$ cat config.mk
export PLATFORM = ihp-sg13g2
export DESIGN_NAME = fetch_stage
export DESIGN_NICKNAME = d
export VERILOG_FILES = /design/src/rtl/riscv_pkg.sv /design/src/rtl/fetch_stage_if_id_reg.sv /design/src/rtl/fetch_stage.sv
export SDC_FILE = /design/constraint.sdc
export NUM_CORES = 1
export LEC_CHECK = 0
export CORE_ASPECT_RATIO = 0.8
export CORE_MARGIN = 17
export CORE_UTILIZATION = 50
export CTS_CLUSTER_SIZE = 6
export DETAILED_ROUTE_END_ITERATION = 8
export DONT_BUFFER_PORTS = 1
export PLACE_DENSITY = 0.72
export SLEW_MARGIN = 0
export SYNTH_ARGS = -nofsm -noshare
export SYNTH_HDL_FRONTEND = slang
export SYNTH_SLANG_ARGS = --single-unit
$ cat constraint.sdc
create_clock -name clk -period 2.15 [get_ports clk]
set_input_delay 0.1075 -clock clk [delete_from_list [all_inputs] [get_ports clk]]
set_output_delay 0.1075 -clock clk [all_outputs]
set_load 0.02 [all_outputs]
$ cat src/rtl/riscv_pkg.sv
// Shared definitions for the instruction-fetch front end.
//   DATA_WIDTH : default instruction / PC width
//   RESET_PC   : default first fetch address after reset
//   NOP_INSTR  : addi x0,x0,0, the bubble instruction placed in IF/ID
//   fetch_state_t : fetch controller states
package riscv_pkg;

  localparam int unsigned DATA_WIDTH = 32;
  localparam logic [31:0] RESET_PC   = 32'h0000_0000;
  localparam logic [31:0] NOP_INSTR  = 32'h0000_0013;

  typedef enum logic [1:0] {
    S_RESET,    // one idle cycle after reset before the first request
    S_FETCH,    // request outstanding at imem_addr
    S_DISCARD,  // waiting for a response that a redirect made stale
    S_HOLD      // response captured in the skid buffer while decode stalls
  } fetch_state_t;

endpackage

$ cat src/rtl/fetch_stage_if_id_reg.sv
// IF/ID pipeline register.
//   clk, rst        : clock, synchronous active-high reset
//   load            : capture instr_next / pc_next / pc_plus4_next as a valid entry
//   bubble          : replace the entry with a NOP (valid=0); wins over load
//   instr/pc/pc_plus4/valid : register contents presented to decode
// With neither load nor bubble the entry holds (decode stall).
module if_id_reg #(
  parameter int unsigned           DATA_WIDTH = 32,
  parameter logic [DATA_WIDTH-1:0] NOP_INSTR  = DATA_WIDTH'(32'h0000_0013)
) (
  input  logic                  clk,
  input  logic                  rst,
  input  logic                  load,
  input  logic                  bubble,
  input  logic [DATA_WIDTH-1:0] instr_next,
  input  logic [DATA_WIDTH-1:0] pc_next,
  input  logic [DATA_WIDTH-1:0] pc_plus4_next,
  output logic [DATA_WIDTH-1:0] instr,
  output logic [DATA_WIDTH-1:0] pc,
  output logic [DATA_WIDTH-1:0] pc_plus4,
  output logic                  valid
);

  // Bubbles leave pc/pc_plus4 untouched; decode ignores them when valid=0.
  always_ff @(posedge clk) begin
    if (rst) begin
      instr    <= NOP_INSTR;
      pc       <= '0;
      pc_plus4 <= '0;
      valid    <= 1'b0;
    end else if (bubble) begin
      instr    <= NOP_INSTR;
      valid    <= 1'b0;
    end else if (load) begin
      instr    <= instr_next;
      pc       <= pc_next;
      pc_plus4 <= pc_plus4_next;
      valid    <= 1'b1;
    end
  end

endmodule

$ cat src/rtl/fetch_stage.sv
// Instruction-fetch stage: owns the PC, issues one-outstanding requests to
// instruction memory and loads the IF/ID register.
//   clk, rst               : clock, synchronous active-high reset
//   StallD                 : hold IF/ID and PC
//   PCSrcE, PCE, ImmOpE    : taken branch redirect to PCE + (ImmOpE << 1), flushes IF/ID
//   imem_req, imem_addr    : level request held until imem_rvalid, word-aligned address
//   imem_rvalid, imem_rdata: response strobe and instruction word
//   instrD, PCD, PCPlus4D, validD : IF/ID contents
module fetch_stage #(
  parameter int unsigned           DATA_WIDTH = riscv_pkg::DATA_WIDTH,
  parameter logic [DATA_WIDTH-1:0] RESET_PC   = DATA_WIDTH'(riscv_pkg::RESET_PC),
  parameter logic [DATA_WIDTH-1:0] NOP_INSTR  = DATA_WIDTH'(riscv_pkg::NOP_INSTR)
) (
  input  logic                  clk,
  input  logic                  rst,
  input  logic                  StallD,
  input  logic                  PCSrcE,
  input  logic [DATA_WIDTH-1:0] PCE,
  input  logic [DATA_WIDTH-1:0] ImmOpE,
  output logic                  imem_req,
  output logic [DATA_WIDTH-1:0] imem_addr,
  input  logic                  imem_rvalid,
  input  logic [DATA_WIDTH-1:0] imem_rdata,
  output logic [DATA_WIDTH-1:0] instrD,
  output logic [DATA_WIDTH-1:0] PCD,
  output logic [DATA_WIDTH-1:0] PCPlus4D,
  output logic                  validD
);

  import riscv_pkg::fetch_state_t;
  import riscv_pkg::S_RESET;
  import riscv_pkg::S_FETCH;
  import riscv_pkg::S_DISCARD;
  import riscv_pkg::S_HOLD;

  fetch_state_t          state_q, state_d;
  logic [DATA_WIDTH-1:0] pc_q, pc_d;
  logic [DATA_WIDTH-1:0] skid_q, skid_d;
  logic                  req_q;

  logic [DATA_WIDTH-1:0] pc_plus4;
  logic [DATA_WIDTH-1:0] branch_target;
  logic                  ifid_load;
  logic                  ifid_bubble;
  logic [DATA_WIDTH-1:0] ifid_instr;

  // Sequential PC and branch target; the target is forced word-aligned.
  assign pc_plus4      = pc_q + DATA_WIDTH'(4);
  assign branch_target = (PCE + (ImmOpE << 1)) & ~DATA_WIDTH'(3);

  // State, PC and skid registers.
  always_ff @(posedge clk) begin
    if (rst) begin
      state_q <= S_RESET;
      pc_q    <= RESET_PC;
      skid_q  <= '0;
      req_q   <= 1'b0;
    end else begin
      state_q <= state_d;
      pc_q    <= pc_d;
      skid_q  <= skid_d;
      req_q   <= (state_d == S_FETCH);
    end
  end

  // Next-state, PC update and IF/ID control. A redirect always bubbles IF/ID,
  // even under StallD; the PC only moves on a consumed response or redirect,
  // so imem_addr stays stable while a request is outstanding.
  always_comb begin
    state_d     = state_q;
    pc_d        = pc_q;
    skid_d      = skid_q;
    ifid_load   = 1'b0;
    ifid_bubble = 1'b0;
    ifid_instr  = imem_rdata;

    case (state_q)
      S_RESET: begin
        state_d     = S_FETCH;
        ifid_bubble = PCSrcE | ~StallD;
        if (PCSrcE) pc_d = branch_target;
      end

      S_FETCH: begin
        if (PCSrcE) begin
          pc_d        = branch_target;
          ifid_bubble = 1'b1;
          // Without a response the request is still in flight and its data is stale.
          if (!imem_rvalid) state_d = S_DISCARD;
        end else if (imem_rvalid) begin
          if (StallD) begin
            skid_d  = imem_rdata;
            state_d = S_HOLD;
          end else begin
            ifid_load = 1'b1;
            pc_d      = pc_plus4;
          end
        end else begin
          ifid_bubble = ~StallD;
        end
      end

      S_DISCARD: begin
        ifid_bubble = PCSrcE | ~StallD;
        if (PCSrcE)      pc_d    = branch_target;
        if (imem_rvalid) state_d = S_FETCH;
      end

      S_HOLD: begin
        ifid_instr = skid_q;
        if (PCSrcE) begin
          pc_d        = branch_target;
          ifid_bubble = 1'b1;
          state_d     = S_FETCH;
        end else if (!StallD) begin
          ifid_load = 1'b1;
          pc_d      = pc_plus4;
          state_d   = S_FETCH;
        end
      end

      default: state_d = S_RESET;
    endcase
  end

  assign imem_req  = req_q;
  assign imem_addr = pc_q;

  // IF/ID register.
  if_id_reg #(
    .DATA_WIDTH (DATA_WIDTH),
    .NOP_INSTR  (NOP_INSTR)
  ) u_if_id (
    .clk           (clk),
    .rst           (rst),
    .load          (ifid_load),
    .bubble        (ifid_bubble),
    .instr_next    (ifid_instr),
    .pc_next       (pc_q),
    .pc_plus4_next (pc_plus4),
    .instr         (instrD),
    .pc            (PCD),
    .pc_plus4      (PCPlus4D),
    .valid         (validD)
  );

endmodule
# Word-level counts from Yosys, hierarchy flattened
# Cells that the tools add are included.
# op_classes
muxes	24
n_eq_ne	6
bitwise	4
n_reduce_logical	6
add_sub_neg	2
# op_table
cell	count
$mux W32	6
$pmux W32 S3	1
$add A32 B3 Y32 const B	1
$add A32 B32 Y32	1
$mux W2	7
$pmux W2 S4	1
$mux W1	7
$eq A2 B1 Y1 const B	2
$eq A2 B2 Y1 const B	2
$reduce_and A2 Y1	2
$reduce_and A4 Y1	1
$reduce_or A2 Y1	2
$ne A3 B3 Y1 const B	1
$not A1 Y1	3
$pmux W1 S3	1
$logic_not A2 Y1	1
$ne A2 B1 Y1 const B	1
$pmux W1 S2	1
$or A1 B1 Y1	1
# totals
inputBits	101
out_inout_bits	130
ff_bits	164
elab_cells	50

# Longest topological paths before layout
# logic_depth
word_depth	6
depth_mapped	15
depth_no_buf	11

# Cells and area by module
# A second synthesis with hierarchy kept.
# unflattened
cells_unflattened	1195
area_unflattened_um2	18665.9
# modules_own_cells
module	seq_area_each_um2	area_each_um2	cells_each	n_inst
fetch_stage	3184.3	10228.9	776	1
if_id_reg	4751.9	8437.0	419	1

# Worst setup path after synthesis
# Ideal clock, no wire load.
# synth_path
path_type	register -> register
start	register pc_q[4] (netlist: imem_addr[4])
end	register pc_q[29] (netlist: imem_addr[29])
n_path_buf	3
path_stages_with_launch	15
setup_time_ns	0.122
required_time_ns	2.028
setup_slack_ns	0.051
synth_period_minus_slack_ns	2.099
t_arrival_ns	1.977
cell_sequence	dfrbpq_1 buf_8 nand4_1 nor4_2 and4_1 buf_8 nand3_1 nor2_2 and3_1 buf_8 nand4_1 nor2_2 xor2_1 o21ai_1 a21oi_2
# synth_between
elab_chain_len	5
word_cells_on_any_way	6
cone_classes	add/sub (1); mux (5)
# synth_rtl
item	line	rtl
from (decl)	fetch_stage.sv:37	logic [DATA_WIDTH-1:0] pc_q, pc_d;
from (signal assigned)	fetch_stage.sv:60	pc_q <= pc_d;
$add A32 B3 Y32 *	fetch_stage.sv:48	assign pc_plus4 = pc_q + DATA_WIDTH'(4);
$mux W32 *	fetch_stage.sv:91, fetch_stage.sv:115	
$mux W32	fetch_stage.sv:90	end else if (imem_rvalid) begin
$mux W32	fetch_stage.sv:85	if (PCSrcE) begin
$pmux W32 S3 *	fetch_stage.sv:77	case (state_q)
# Every way passes the cells marked *; elsewhere a longest branch is shown, timed or not. The select of a mux whose other input is x is not followed.
# A chain may end at the register's enable or synchronous reset.

# Final worst setup path
# layout_path
start	register pc_q[2] (netlist: imem_addr[2])
end	register pc_q[29] (netlist: imem_addr[29])
# The elaborated chain is that of the path after synthesis.

==> results.txt <==
- TritonCTS built the clock tree.
- The finished cells cover 21500 um2.
- In the layout the commonest cells are 184 x sg13g2_nor2_1, 182 x sg13g2_nand2_1, 158 x sg13g2_dfrbpq_1, 158 x sg13g2_tiehi, 119 x sg13g2_buf_1.
- Maximum frequency from static timing analysis: 0.491 GHz
- In the synthesized netlist, the number of instances is 1252.
- In the finished design, the share of the clock period the worst path needs comes to 94.7%.
* Count of pins on the block boundary: 231
* Sort of element at the end of the critical path: flip-flop
- Power spread over the standard cell area amounts to 382 nW/um2.
- Final Hold Viols: 0
- The count of nets left with antenna violations once routing finished came out at 0.
- Synthesis instantiated 36 different standard cells from the library.
- Data on the critical path arrives at its endpoint at 2.28 ns.
* Cell area after synthesis: 18000 um2
- Share of cells above drive strength 1: 4.14%
* Final core utilization: 61.0%
* Maximum number of pins on one net before global-route repair: 108
* Failing checks: max-fanout violations
- Measured against its own limit, the worst slew margin works out to 81.1%.
* Final layout net count: 1623
- H-tree levels: 5
- Maximum clock path buffer count: 3
* Non-filler cells in the finished layout: 1522
* P&R area growth vs syn: 19.3%
- First-pass GRT wire length: 62900 um
- Most common cell after layout, fill and taps aside: sg13g2_nor2_1
* Capture point of the worst reg-to-reg path: imem_addr[29]
* Floorplan core area: 35200 um2
- During placement, the flow inserted port buffers numbering 0.
- Shortest period the worst path allows: 2.04 ns
* Per-cell routed wire length: 27.2 um
* Clk root buf: sg13g2_buf_8
- Clock skew on the completed layout was measured at 0.0126 ns.
- Global routing finished with a remaining overflow of 0.
- Crit-path leading delay family: simple AND/OR/NAND/NOR gates
- STA classifies the critical path startpoint as a flip-flop.
- Inserted Clock Buffers: 49
* Number of clock sinks seen by CTS: 158
* Later-pin clock latency in the skew report: 0.37 ns
- The min-delay analysis places its worst path in the category input pin to flip-flop.
- Unrepaired setup endpoints after global routing: yes
* Detailed router's first-iteration violation count: 410
* Largest driver fanout on the critical path: 5
- The critical path goes through nand4_1 > nor4_2 > and4_2 > nand3_1 > nor2_2 > and3_2 > nand4_1 > nor2_2 > xor2_1 > o21ai_1 > a21oi_2.
* Worst reg2reg path depth: 11
- Setup slack on the worst flop-to-flop path: 0.11 ns
- Across the placement rows, the number of tap cells is 0.
- 1st-pass router iterations: 4
- The flow ran to the end, but the final reports show violations.
- DP Area: 18800 um2
- Detailed placement ended at an HPWL of 31200 um.
* Clock transition at the registers of the reported paths: 0.03 ns
* Antenna violations before repair: 0
- Most instantiated flip-flop cell in the synthesis netlist: sg13g2_dfrbpq_1
- The initialized floorplan defines 44 standard-cell rows.
* Number of synthesized register bits: 158
- Post-synthesis average cell area: 14.4 um2
* Final setup fails: 0
* Remaining design rule violation count: 0
- CP Data Required Time: 2.39 ns
- In this run the vertical extent of the chip is 204 um.
- For this configuration, the core starts out at a cell density of 51.1%.
* Leakage power summed over all cells: 965 nW
- Worst Hold Launch: PCE[22]
- Using the TritonRoute via totals, the vias-per-cell ratio works out to 5.90.
- For this run, the number of Yosys warnings is 1.
* Worst Hold Depth: 4
- The slowest stage of the critical path is the sg13g2_and4_2 cell.
* Fin. max-slew vios: 0
* Hold EP: imem_addr[24]
- Including well taps, the total number of placed cells is 1382.
- The design draws 8.21 mW.
* Start-to-end type of the worst setup path: flip-flop to flip-flop
- 0 antenna diodes ended up in the layout.
- The worst register-to-register path begins at imem_addr[2].
- Total wire length: 41400 um
- The number of max-fanout violations in the final report came to 1.
- The congestion estimate from routability-driven global placement came to 0.568.
* Total GRT Usage: 10.6%
* Number of global-route vias before repair: 8915
* Worst Path Buf+Inv: 0
- Count of vias placed by the detailed router: 8985
* Max VDD drop: 7.85 mV
* Fraction of the yosys area taken by sequential cells: 43.0%
* Die W: 246 um
- Slew of the pin with the lowest slew margin: 0.474 ns
* Die Footprint: 50100 um2
* Critical path's largest stage delay: 0.27 ns
- Across the run, the number of max-cap violations was 0.
## cells by family after synthesis
family                 after synthesis  share of synthesized area, %
AO/OA/AOI/OAI                      251                          13.7
other                                2                        0.0807
XOR/XNOR                            91                          7.34
flip-flops                         158                          43.0
AND/OR/NAND/NOR                    568                          25.9
buffers and inverters              152                          6.87
multiplexers                        30                          3.03
## cell usage after synthesis (all sizes together) (12+ instances only)
master,instances,area [um2]
mux2,30,544
inv,28,154
xor2,33,479
dfrbpq,158,7740
nand2b,12,109
nand2,183,1330
buf,124,1080
xnor2,58,842
nor3,79,724
and2,23,209
a22oi,17,184
a21o,16,203
nor2,187,1370
a21oi,119,1090
or2,13,118
nand4,12,131
a221oi,18,261
nand3,17,154
o21ai,81,735
## stage by stage
step,worst slack (ns),hold slack (ns),TNS (ns)
final,0.115,0.00103,0
after detailed placement,0.0657,0.201,0
after CTS,0.0116,0.000516,0
after floorplan,0.0512,0.213,0
after global routing,-0.0671,0.0107,-0.0699
after global placement,0.145,0.201,0
## worst min-delay path: cells and delay by family
family / cells / cell delay (ns)
AO/OA/AOI/OAI: 2 / 0.11
AND/OR/NAND/NOR: 2 / 0.11
## how the worst max path moves through the flow
stage                       startpoint              endpoint  cells after the start
after floorplan           imem_addr[4]         imem_addr[29]                     14
after global placement    imem_addr[5]         imem_addr[29]                     11
after detailed placement  imem_addr[5]         imem_addr[29]                     11
after CTS                          rst  u_if_id.pc_plus4[21]                      2
after global routing      imem_addr[2]         imem_addr[29]                     11
final                     imem_addr[2]         imem_addr[29]                     11
## flip-flops by register name, summed over array words and instances (netlist names)
name	cells
imem_addr	30
imem_req	1
u_if_id.pc_plus4	30
skid_q	32
u_if_id.instr	32
state_q	2
u_if_id.pc	30
u_if_id.valid	1
## layout make-up
class	instances	area (um2)
fillers	1905	13700
multi-input cells	940	9010
flip-flops and latches	158	7740
repair buffers	181	1850
clock buffers	49	1500
tie cells	164	1190
inverters	28	154
clock inverters	2	10.9
## metal layers
| metal | vias to the layer above | track usage (%) | routed length [um] |
|---|---|---|---|
| Metal5 | - | 0 | 0 |
| Metal4 | 0 | 0 | 888 |
| Metal3 | 183 | 17.3 | 18900 |
| Metal2 | 4117 | 26.1 | 21600 |
| Metal1 | 4685 | - | - |
## timing repair
item,4_1_cts,5_1_grt
setup buffers,0,9
setup endpoints to repair,0,5
hold buffers,59,1
gates resized for setup,0,4
endpoints found under the hold margin,153,1
## power breakdown
group	switching [mW]	internal (mW)	total, mW
Clock	0.983	2.21	3.19
Sequential	0.0936	4.11	4.20
Combinational	0.487	0.327	0.813
Total	1.56	6.64	8.21
No activity file was read; power rests on OpenSTA's default activity.
